==> src/rtl/debug_link_master.sv <==
// Host-side debug link initiator: sends one command byte via Tx, then assembles RESP_BYTES Rx bytes into resp_word_o.
// Optional build macro ECHO_CHECK_EN: expect and verify a command echo before the payload.
module debug_link_master #(
   parameter int D_BIT       = 7,
   parameter int RESP_BYTES  = 4,
   parameter int TIMEOUT_CYC = 200000
) (
   input  logic                              clk_i,
   input  logic                              reset_i,
   input  logic                              cmd_valid_i,
   input  logic [D_BIT:0]                    cmd_byte_i,
   output logic                              cmd_ready_o,
   output logic                              busy_o,
   output logic [D_BIT:0]                    tx_dato_in_o,
   output logic                              tx_start_o,
   input  logic                              tx_done_i,
   input  logic [D_BIT:0]                    rx_dato_out_i,
   input  logic                              rx_done_i,
   output logic [(D_BIT+1)*RESP_BYTES-1:0]   resp_word_o,
   output logic                              resp_valid_o,
   output logic                              timeout_o,
   output logic                              err_o
);

   localparam int BW = D_BIT + 1;
   localparam int RW = BW * RESP_BYTES;
   localparam int CW = $clog2(RESP_BYTES) + 1;
   localparam int TW = (TIMEOUT_CYC < 2) ? 1 : $clog2(TIMEOUT_CYC);
   localparam bit TO_EN = (TIMEOUT_CYC != 0);
   localparam logic [CW-1:0] LAST = CW'(RESP_BYTES - 1);
   localparam logic [TW-1:0] TMAX = TW'(TO_EN ? TIMEOUT_CYC - 1 : 0);

   typedef enum logic [2:0] {
      S_IDLE, S_SEND, S_WAIT_TX, S_RECV, S_DONE
   } state_t;

   state_t          state_q, state_d;
   logic [BW-1:0]   tx_byte_q, tx_byte_d;
   logic [RW-1:0]   shadow_q, shadow_d;
   logic [RW-1:0]   resp_q, resp_d;
   logic [CW-1:0]   cnt_q, cnt_d;
   logic [TW-1:0]   timer_q, timer_d;
   logic            timeout_q, timeout_d;
   logic            expired;
`ifdef ECHO_CHECK_EN
   logic            echo_q, echo_d;
   logic            err_q, err_d;
`endif

   // Timer only ever reaches TMAX when enabled; disabled builds saturate instead of wrapping.
   assign expired = TO_EN && (timer_q == TMAX);

   always_comb begin
      state_d   = state_q;
      tx_byte_d = tx_byte_q;
      shadow_d  = shadow_q;
      resp_d    = resp_q;
      cnt_d     = cnt_q;
      timer_d   = timer_q;
      timeout_d = 1'b0;
`ifdef ECHO_CHECK_EN
      echo_d    = echo_q;
      err_d     = 1'b0;
`endif
      case (state_q)
         S_IDLE: begin
            if (cmd_valid_i) begin
               tx_byte_d = cmd_byte_i;
               state_d   = S_SEND;
            end
         end
         S_SEND: begin
            timer_d = '0;
            state_d = S_WAIT_TX;
         end
         S_WAIT_TX: begin
            if (tx_done_i) begin
               cnt_d   = '0;
               timer_d = '0;
               state_d = S_RECV;
`ifdef ECHO_CHECK_EN
               echo_d  = 1'b1;
`endif
            end else if (expired) begin
               timeout_d = 1'b1;
               state_d   = S_IDLE;
            end else if (timer_q != '1) begin
               timer_d = timer_q + TW'(1);
            end
         end
         S_RECV: begin
            if (rx_done_i) begin
               timer_d = '0;
`ifdef ECHO_CHECK_EN
               if (echo_q) begin
                  echo_d = 1'b0;
                  if (rx_dato_out_i != tx_byte_q) begin
                     err_d   = 1'b1;
                     state_d = S_IDLE;
                  end
               end else
`endif
               begin
                  shadow_d[int'(cnt_q)*BW +: BW] = rx_dato_out_i;
                  cnt_d = cnt_q + CW'(1);
                  if (cnt_q == LAST) begin
                     resp_d  = shadow_d;
                     state_d = S_DONE;
                  end
               end
            end else if (expired) begin
               timeout_d = 1'b1;
               state_d   = S_IDLE;
            end else if (timer_q != '1) begin
               timer_d = timer_q + TW'(1);
            end
         end
         S_DONE:  state_d = S_IDLE;
         default: state_d = S_IDLE;
      endcase
   end

   always_ff @(posedge clk_i) begin
      if (reset_i) begin
         state_q   <= S_IDLE;
         tx_byte_q <= '0;
         shadow_q  <= '0;
         resp_q    <= '0;
         cnt_q     <= '0;
         timer_q   <= '0;
         timeout_q <= 1'b0;
`ifdef ECHO_CHECK_EN
         echo_q    <= 1'b0;
         err_q     <= 1'b0;
`endif
      end else begin
         state_q   <= state_d;
         tx_byte_q <= tx_byte_d;
         shadow_q  <= shadow_d;
         resp_q    <= resp_d;
         cnt_q     <= cnt_d;
         timer_q   <= timer_d;
         timeout_q <= timeout_d;
`ifdef ECHO_CHECK_EN
         echo_q    <= echo_d;
         err_q     <= err_d;
`endif
      end
   end

   assign cmd_ready_o  = (state_q == S_IDLE);
   assign busy_o       = (state_q != S_IDLE);
   assign tx_start_o   = (state_q == S_SEND);
   assign tx_dato_in_o = tx_byte_q;
   assign resp_word_o  = resp_q;
   assign resp_valid_o = (state_q == S_DONE);
   assign timeout_o    = timeout_q;
`ifdef ECHO_CHECK_EN
   assign err_o        = err_q;
`else
   assign err_o        = 1'b0;
`endif

endmodule

==> config.mk <==
export PLATFORM = ihp-sg13g2
export DESIGN_NAME = debug_link_master
export DESIGN_NICKNAME = d
export VERILOG_FILES = /design/src/rtl/debug_link_master.sv
export SDC_FILE = /design/constraint.sdc
export NUM_CORES = 1
export LEC_CHECK = 0
export BUFFER_PORTS_ARGS = -buffer_cell sg13g2_buf_1
export CORE_UTILIZATION = 40
export DETAILED_ROUTE_END_ITERATION = 8
export PLACE_DENSITY_LB_ADDON = 0.12
export SLEW_MARGIN = 20
export SYNTH_ARGS = -nofsm -noshare
export SYNTH_HDL_FRONTEND = slang
export SYNTH_SLANG_ARGS = --single-unit
==> constraint.sdc <==
create_clock -name clk_i -period 2.2 [get_ports clk_i]
set_input_delay 0.11 -clock clk_i [delete_from_list [all_inputs] [get_ports clk_i]]
set_output_delay 0.11 -clock clk_i [all_outputs]
set_load 0.005 [all_outputs]
==> flow_summary.toml, run 1 <==
[setup_path]
cp.arrival_ps = 1870
reg2reg_depth = 6
cp-end-kind = "register"
required_ps = 2360
reg2reg_to = "resp_word_o[5]"
crit_type = "register to register"
r2r_slack_ps = 490
worstPathMaxFanout = 8
reg2reg_from = "state_q[1]"
cp-start-kind = "register"

[floorplanning]
rows = 37
design.die.area_mm2 = 0.03239
num_tap_cells = 0
initial_utilization_pct = 41.61
die_w_um = 180.0
coreArea_mm2 = 0.02021
dieHeight_um = 180.0
io_pins = 67

[grt]
grt_overflow = 0
antenna_found_initial = 0
grt_pass1_wl_um = 25680
grt_max_degree = 17
track_usage_pct = 7.043
first_global_vias = 3931

[timing]
timing.fmax_ghz = 0.5836
tightestPinTransition_ps = 451.9
slew_headroom_pct = 81.98
drv_slew = 0
setup_viol = 0
clock_skew_ps = 11.26
period_needed_ps = 1713
finalCritPeriodShare_pct = 77.88
drv_fanout = 1
hold_viol = 0
setup_ws_ps = 486.6
rsz0062_at_grt = "no"
fin_setup_tns_ps = 0

[routing]
num_vias = 3902
dr.pass1.iters = 4
antenna_left = 0
vias_per_cell = 5.543
drc = 0
dr.first_iter.drc_count = 191
wl_per_cell_um = 23.38
wl_um = 16460

[outcome]
violations = "fanout limit"
outcome = "finished with violations"

[flow_run]
cap_violations = 0

[worst_hold_path]
holdCritStartpoint = "reset_i"
holdPathEnd = "timer_q[9]"
hold_depth = 2
hp-class = "input pin to register"

[pwr]
power.leakage_nw = 668.6
pwr_density_cell_mw_per_mm2 = 402.7
ir_drop_mv = 36.37

[cells_and_area]
drive_gt1_share_pct = 2.983
nets = 720
diodes = 0
fin_area_mm2 = 0.01028
stdcell_count = 704
area_growth_pct = 22.23

[placed_design]
placed_cell_area_mm2 = 0.009359
place_congestion = 0.4930
portBuffers = 65
place_inst = 672
dpl.hpwl_um = 12410
dp_slack_ps = 484.9

[synthesis]
netlist_area_mm2 = 0.008408
syn_avg_cell_area_um2 = 15.66
synthTopCellsByCount = "89 x dfrbpq_1, 77 x nand2_1, 67 x nor2_1"
ys_seq_area_share_pct = 51.86
synth.area.top_cells = "dfrbpq_1 52%, a21oi_1 6.9%, nand2_1 6.6%"
yosysWarnings = 1
yosys.area.top_type = "dfrbpq_1"
ys.flop_type = "dfrbpq_1"
synth_top_cell_area_share_pct = 51.86
ys_ff_latch = 89
yosysUniqueCellTypes = 31
netlist_instances = 537
synth.most_common_cell = "dfrbpq_1"

[clock_tree]
cts_root_buf = "buf_8"
clock_latency_ps = 300
numCtsBuffers = 17
cts_tree = "built"
htreeDepth = 4
clk_pin_slew_worst_paths_ps = 30
cts_resized = 0
clkSinkCount = 89
cts_buffer_depth = 2
-- placed cells by master (no fill, tap or decap), types with 3 or more instances in the layout --
cell type	n
or2_1	4
a22oi_1	5
and4_1	5
dlygate4sd3_1	8
nor2_1	67
a221oi_1	3
mux2_1	26
tiehi	89
nand3b_1	3
nor2b_1	7
o21ai_1	31
dfrbpq_1	89
nand3_1	16
nand4_1	4
a21oi_1	64
nand2_1	77
buf_1	99
and2_1	3
inv_1	19
buf_16	16
nor3_1	32
nand2b_1	21
-- repair_timing --
item / in CTS / in global routing
hold endpoints to repair: 8 / 0
setup buffers: 0 / 0
hold buffers: 8 / 0
-- logic make-up (layout without fill, tap and decap cells) --
group / Yosys count / after routing / share of synthesized area (%)
flip-flops: 89 / 89 / 51.86
multiplexers: 26 / 26 / 5.611
AO/OA/AOI/OAI: 105 / 105 / 11.72
XOR/XNOR: 1 / 1 / 0.1726
AND/OR/NAND/NOR: 248 / 248 / 24.64
other: 2 / 90 / 0.1726
buffers and inverters: 66 / 145 / 5.827
-- routing by layer --
metal	vias up	global-route usage, %	wire length (um)
Metal4	0	0.02796	162
Metal1	2108	-	-
Metal2	1752	18.06	9127
Metal3	42	10.84	7169
Metal5	-	0	0
-- worst max-delay path: stages, from the launching register on --
cell      delay [ps]
dfrbpq_1         260
nand4_1          410
nor2b_1          380
buf_2            220
buf_1            140
nor2_1            50
nor3_1           110
-- power breakdown --
| group | switching, mW | internal [mW] |
|---|---|---|
| clock network | 0.503 | 1.10 |
| registers | 0.0218 | 2.24 |
| logic | 0.182 | 0.0974 |
| total | 0.707 | 3.43 |
-- flip-flops by register name (all words and copies together) (netlist names) --
| name | count |
|---|---|
| cnt_q | 3 |
| resp_word_o | 32 |
| shadow_q | 24 |
| timer_q | 18 |
| tx_dato_in_o | 8 |
| timeout_o | 1 |
| state_q | 3 |
-- final cells by class --
cell class                 count  area (um^2)
multi-input combinational    380         3544
clock inverter                 7        38.10
inverter                      12        65.32
tie                           90        653.2
timing repair buffer         109        867.3
sequential                    89         4360
clock buffer                  17        749.3
fill                        1160         9930
-- through the flow --
stage	total power [mW]	utilization [%]	hold slack (ps)
final	4.139	50.86	36.14
after floorplan	2.472	-	215.8
after global placement	2.542	46.31	277.4
after global routing	4.273	50.86	34.24
after CTS	4.180	50.86	21.81
after detailed placement	2.547	46.31	285.5
-- worst max path at each step --
stage	to	startpoint	slack (ps)	cells after the start
after global placement	resp_word_o[29]	state_q[1]	610	6
after CTS	resp_word_o[5]	state_q[1]	460	6
final	resp_word_o[5]	state_q[1]	490	6
after global routing	resp_word_o[10]	state_q[2]	250	7
after detailed placement	resp_word_o[4]	state_q[2]	480	7
after floorplan	timer_q[17]	timer_q[0]	1010	6
Power figures use the tool's default switching activity.
==> inputs of run 2 (changes only) <==
==> constraint.sdc (replaced) <==
create_clock -name clk_i -period 1.8 [get_ports clk_i]
set_input_delay 0.09 -clock clk_i [delete_from_list [all_inputs] [get_ports clk_i]]
set_output_delay 0.09 -clock clk_i [all_outputs]
set_load 0.005 [all_outputs]
==> run 2 against run 1 <==
Effect of this change: the flow still finishes with violations (fanout limit); total power increased by 22%; first-iteration DRC count increased by 6.8%; clock-buffer cell count unchanged; flip-flop and latch count unchanged; highest routed layer unchanged; die area unchanged; register-to-register slack got worse by 190 ps; cell area increased by 0.35%; clock power increased by 22%; worst setup slack got worse by 190 ps; final cell count increased by 0.71%; fmax increased by 14%; clock skew decreased by 8.0 ps.
==> flow_summary.toml, run 2 (synthesis gave the netlist of run 1 again) <==
[setup_path]
reg2reg_to = "resp_word_o[29]"
crit_type = "register to register"
cp.arrival_ps = 1670
cp-start-kind = "register"
required_ps = 1960
cp-end-kind = "register"
reg2reg_depth = 6
worstPathMaxFanout = 8
reg2reg_from = "state_q[1]"
r2r_slack_ps = 300

[routing]
wl_um = 16410
num_vias = 3898
dr.first_iter.drc_count = 204
wl_per_cell_um = 23.14
vias_per_cell = 5.498
antenna_left = 0
dr.pass1.iters = 4
drc = 0

[floorplanning]
io_pins = 67
coreArea_mm2 = 0.02021
design.die.area_mm2 = 0.03239
dieHeight_um = 180.0
die_w_um = 180.0
initial_utilization_pct = 41.61
num_tap_cells = 0
rows = 37

[cells_and_area]
diodes = 0
stdcell_count = 709
largest_register_ffs = 32
final_cell_mix = "104 x buf_1, 89 x dfrbpq_1, 89 x tiehi"
fin_area_mm2 = 0.01031
drive_gt1_share_pct = 2.962
nets = 725
area_growth_pct = 22.66
layout_commonest_cell = "buf_1"

[timing]
fin_setup_tns_ps = 0
setup_ws_ps = 297.8
timing.fmax_ghz = 0.6657
setup_viol = 0
drv_fanout = 1
drv_slew = 0
tightestPinTransition_ps = 420.9
hold_viol = 0
slew_headroom_pct = 83.21
finalCritPeriodShare_pct = 83.45
rsz0062_at_grt = "no"
period_needed_ps = 1502
clock_skew_ps = 3.263

[worst_hold_path]
hold_depth = 3
holdPathEnd = "state_q[0]"
holdCritStartpoint = "cmd_valid_i"
hp-class = "input pin to register"

[pwr]
pwr_density_cell_mw_per_mm2 = 490.8
ir_drop_mv = 8.244
power.leakage_nw = 662.4
finalPower_mw = 5.061

[placed_design]
place_congestion = 0.4931
place_inst = 677
portBuffers = 65
dpl.hpwl_um = 12480
dp_slack_ps = 322.5
placed_cell_area_mm2 = 0.009395

[outcome]
outcome = "finished with violations"
violations = "fanout limit"

[clock_tree]
cts_buffer_depth = 2
clock_latency_ps = 290
cts_setup_buffers = 0
clk_pin_slew_worst_paths_ps = 30
clkSinkCount = 89
cts_root_buf = "buf_8"
htreeDepth = 4
cts_tree = "built"
numCtsBuffers = 17

[grt]
grt_overflow = 0
grt_max_degree = 17
antenna_found_initial = 0
grt_pass1_wl_um = 25770
track_usage_pct = 7.052
first_global_vias = 3959

[flow_run]
cap_violations = 0
-- run 2: repair_timing --
action                                  4_1_cts  5_1_grt
hold buffers                                  8        0
gates resized for setup                       0        0
endpoints found under the setup margin        0        0
endpoints found under the hold margin         8        0
-- run 2: final cells by class --
type | count | area (um^2)
sequential | 89 | 4360
fill | 1180 | 9894
tie | 90 | 653.2
clock inverter | 7 | 38.10
timing repair buffer | 114 | 903.6
inverter | 12 | 65.32
multi-input combinational | 380 | 3544
clock buffer | 17 | 749.3
-- run 2: metal layers --
metal   track usage, %  vias to the layer above  wire length (um)
Metal1               -                     2119                 -
Metal2           18.05                     1729              9237
Metal3           10.90                       50              6973
Metal4               0                        0               197
Metal5               0                        -                 0
-- run 2: worst max-delay path by stage --
stage,start,to
after global placement,state_q[2],resp_word_o[15]
after floorplan,timer_q[0],timer_q[17]
final,state_q[1],resp_word_o[29]
after detailed placement,state_q[1],resp_word_o[0]
after global routing,state_q[2],resp_word_o[0]
after CTS,state_q[1],resp_word_o[0]
-- run 2: power by group --
| group | internal, mW | switching [mW] |
|---|---|---|
| Combinational | 0.120 | 0.227 |
| Sequential | 2.73 | 0.0263 |
| Clock | 1.34 | 0.612 |
-- run 2: metrics by stage --
| step | utilization [%] | hold WS (ps) |
|---|---|---|
| finish | 51.04 | 42.82 |
| global route | 51.04 | 32.41 |
| CTS | 51.04 | 28.19 |
| detailed placement | 46.49 | 263.8 |
| global placement | 46.49 | 257.1 |
| floorplan | - | 195.8 |
-- run 2: critical path, cell delays in order, from the launching register on --
cell and delay, ps:
dfrbpq_1 260, nand4_1 410, nor2b_1 150, buf_1 190
buf_1 200, nand2_1 90, a21oi_1 80
==> inputs of run 3 (changes only) <==
==> constraint.sdc (replaced) <==
create_clock -name clk_i -period 1.5 [get_ports clk_i]
set_input_delay 0.075 -clock clk_i [delete_from_list [all_inputs] [get_ports clk_i]]
set_output_delay 0.075 -clock clk_i [all_outputs]
set_load 0.005 [all_outputs]
==> run 3 against run 2 <==
Effect of this change: the run still ends with fanout limit unresolved; hold slack worse by 23 ps; sequential power up 20%; non-clock buffer count increased by 7; fmax is 15% higher; sequential share of layout area fell by 0.28 points; clock skew increased by 7.1 ps; critical path type unchanged; wire length shrank 1.2%; total power is 20% higher; clock power rose by 21%.
==> flow_summary.toml, run 3 (synthesis gave the netlist of run 1 again) <==
[grt]
metal2_usage_pct = 17.66
first_global_vias = 4126
grt_max_degree = 17
grt_pass1_wl_um = 25810
antenna_found_initial = 0
grt_overflow = 0
grt_use_metal3_pct = 10.93
track_usage_pct = 6.972
grt_use_metal4_pct = 0
gr-max-usage-layer = "Metal2"

[outcome]
outcome = "finished with violations"
violations = "fanout limit"

[pwr]
pwr_density_cell_mw_per_mm2 = 586.1
finalPower_mw = 6.085
power.leakage_nw = 656.4
ir_drop_mv = 9.665

[cells_and_area]
nets = 732
fin_area_mm2 = 0.01038
area_growth_pct = 23.48
layout_commonest_cell = "buf_1"
diodes = 0
drive_gt1_share_pct = 3.911
fillCellCount = 1185
largest_register_ffs = 32
final_cell_mix = "104 x buf_1, 89 x dfrbpq_1, 89 x tiehi"

[setup_path]
cp-end-kind = "register"
worstPathMaxFanout = 8
crit_type = "register to register"
cp.arrival_ps = 1480
required_ps = 1670
cp-start-kind = "register"

[clock_tree]
numCtsBuffers = 17
cts_buffer_depth = 2
cts_tree = "built"
cts_root_buf = "buf_8"
htreeDepth = 4
clkSinkCount = 89
clk_pin_slew_worst_paths_ps = 30
clock_latency_ps = 300

[routing]
drc = 0
dr.pass1.iters = 4
num_vias = 3994
wl_per_cell_um = 22.64
wl_um = 16210
vias_per_cell = 5.578
dr.first_iter.drc_count = 217
antenna_left = 0

[placed_design]
dpl.hpwl_um = 12320
placed_cell_area_mm2 = 0.009448
place_congestion = 0.4897
portBuffers = 65

[timing]
tightestPinTransition_ps = 286.5
drv_fanout = 1
drv_slew = 0
timing.fmax_ghz = 0.7626
setup_viol = 0
finalCritPeriodShare_pct = 87.42
fin_setup_tns_ps = 0
hold_viol = 0
rsz0062_at_grt = "no"
clock_skew_ps = 10.31
slew_headroom_pct = 88.58
period_needed_ps = 1311

[floorplanning]
io_pins = 67
design.die.area_mm2 = 0.03239
initial_utilization_pct = 41.61
die_w_um = 180.0
coreArea_mm2 = 0.02021
num_tap_cells = 0
dieHeight_um = 180.0
rows = 37

[worst_hold_path]
hp-class = "input pin to register"

[flow_run]
cap_violations = 0
## run 3: metal layers
layer	vias to the layer above	wire length, um
Metal1	2132	-
Metal2	1764	8736
Metal3	93	7043
Metal4	5	420
Metal5	-	7
## run 3: path summary, 6_finish.rpt
path | end | slack (ps) | cells past startpoint | start
worst max-delay path | shadow_q[1] | 190 | 8 | state_q[2]
worst min-delay path | resp_word_o[1] | 20 | 2 | reset_i
worst max register to register | shadow_q[1] | 190 | 8 | state_q[2]
worst min register to register | resp_word_o[26] | 300 | 2 | resp_word_o[26]
## run 3: report_power, final
| part | switching [mW] | internal, mW |
|---|---|---|
| combinational | 0.273 | 0.150 |
| sequential | 0.0295 | 3.28 |
| clock | 0.743 | 1.61 |
## run 3: critical path, cell delays in order, from the launching register on
cell,delay (ps)
dfrbpq_1,230
inv_1,90
nand4_1,130
buf_2,120
buf_1,110
nor2b_1,200
buf_1,170
nand2_1,70
a21oi_1,70
## run 3: layout make-up
class / count / area, um^2 / area share, %
clock buffer: 17 / 749.3 / 7.218
multi-input combinational: 380 / 3544 / 34.13
inverter: 12 / 65.32 / 0.6292
clock inverter: 7 / 38.10 / 0.3670
timing repair buffer: 121 / 972.5 / 9.367
sequential: 89 / 4360 / 42.00
tie: 90 / 653.2 / 6.292
## run 3: stage by stage
stage	hold slack [ps]	worst slack (ps)	std cells	utilization, %
3_5_place_dp	250.8	130.8	682	46.75
4_1_cts	7.115	119.2	714	51.30
6_report	19.91	188.6	716	51.38
2_1_floorplan	180.8	305.2	625	-
3_3_place_gp	242.1	172.8	682	46.75
5_1_grt	12.88	6.319	716	51.38
## run 3: what timing repair did
action | CTS | global route
hold buffers | 8 | 0
setup endpoints to repair | 0 | 8
hold endpoints to repair | 8 | 0
resized for setup | 0 | 0
setup buffers | 0 | 2
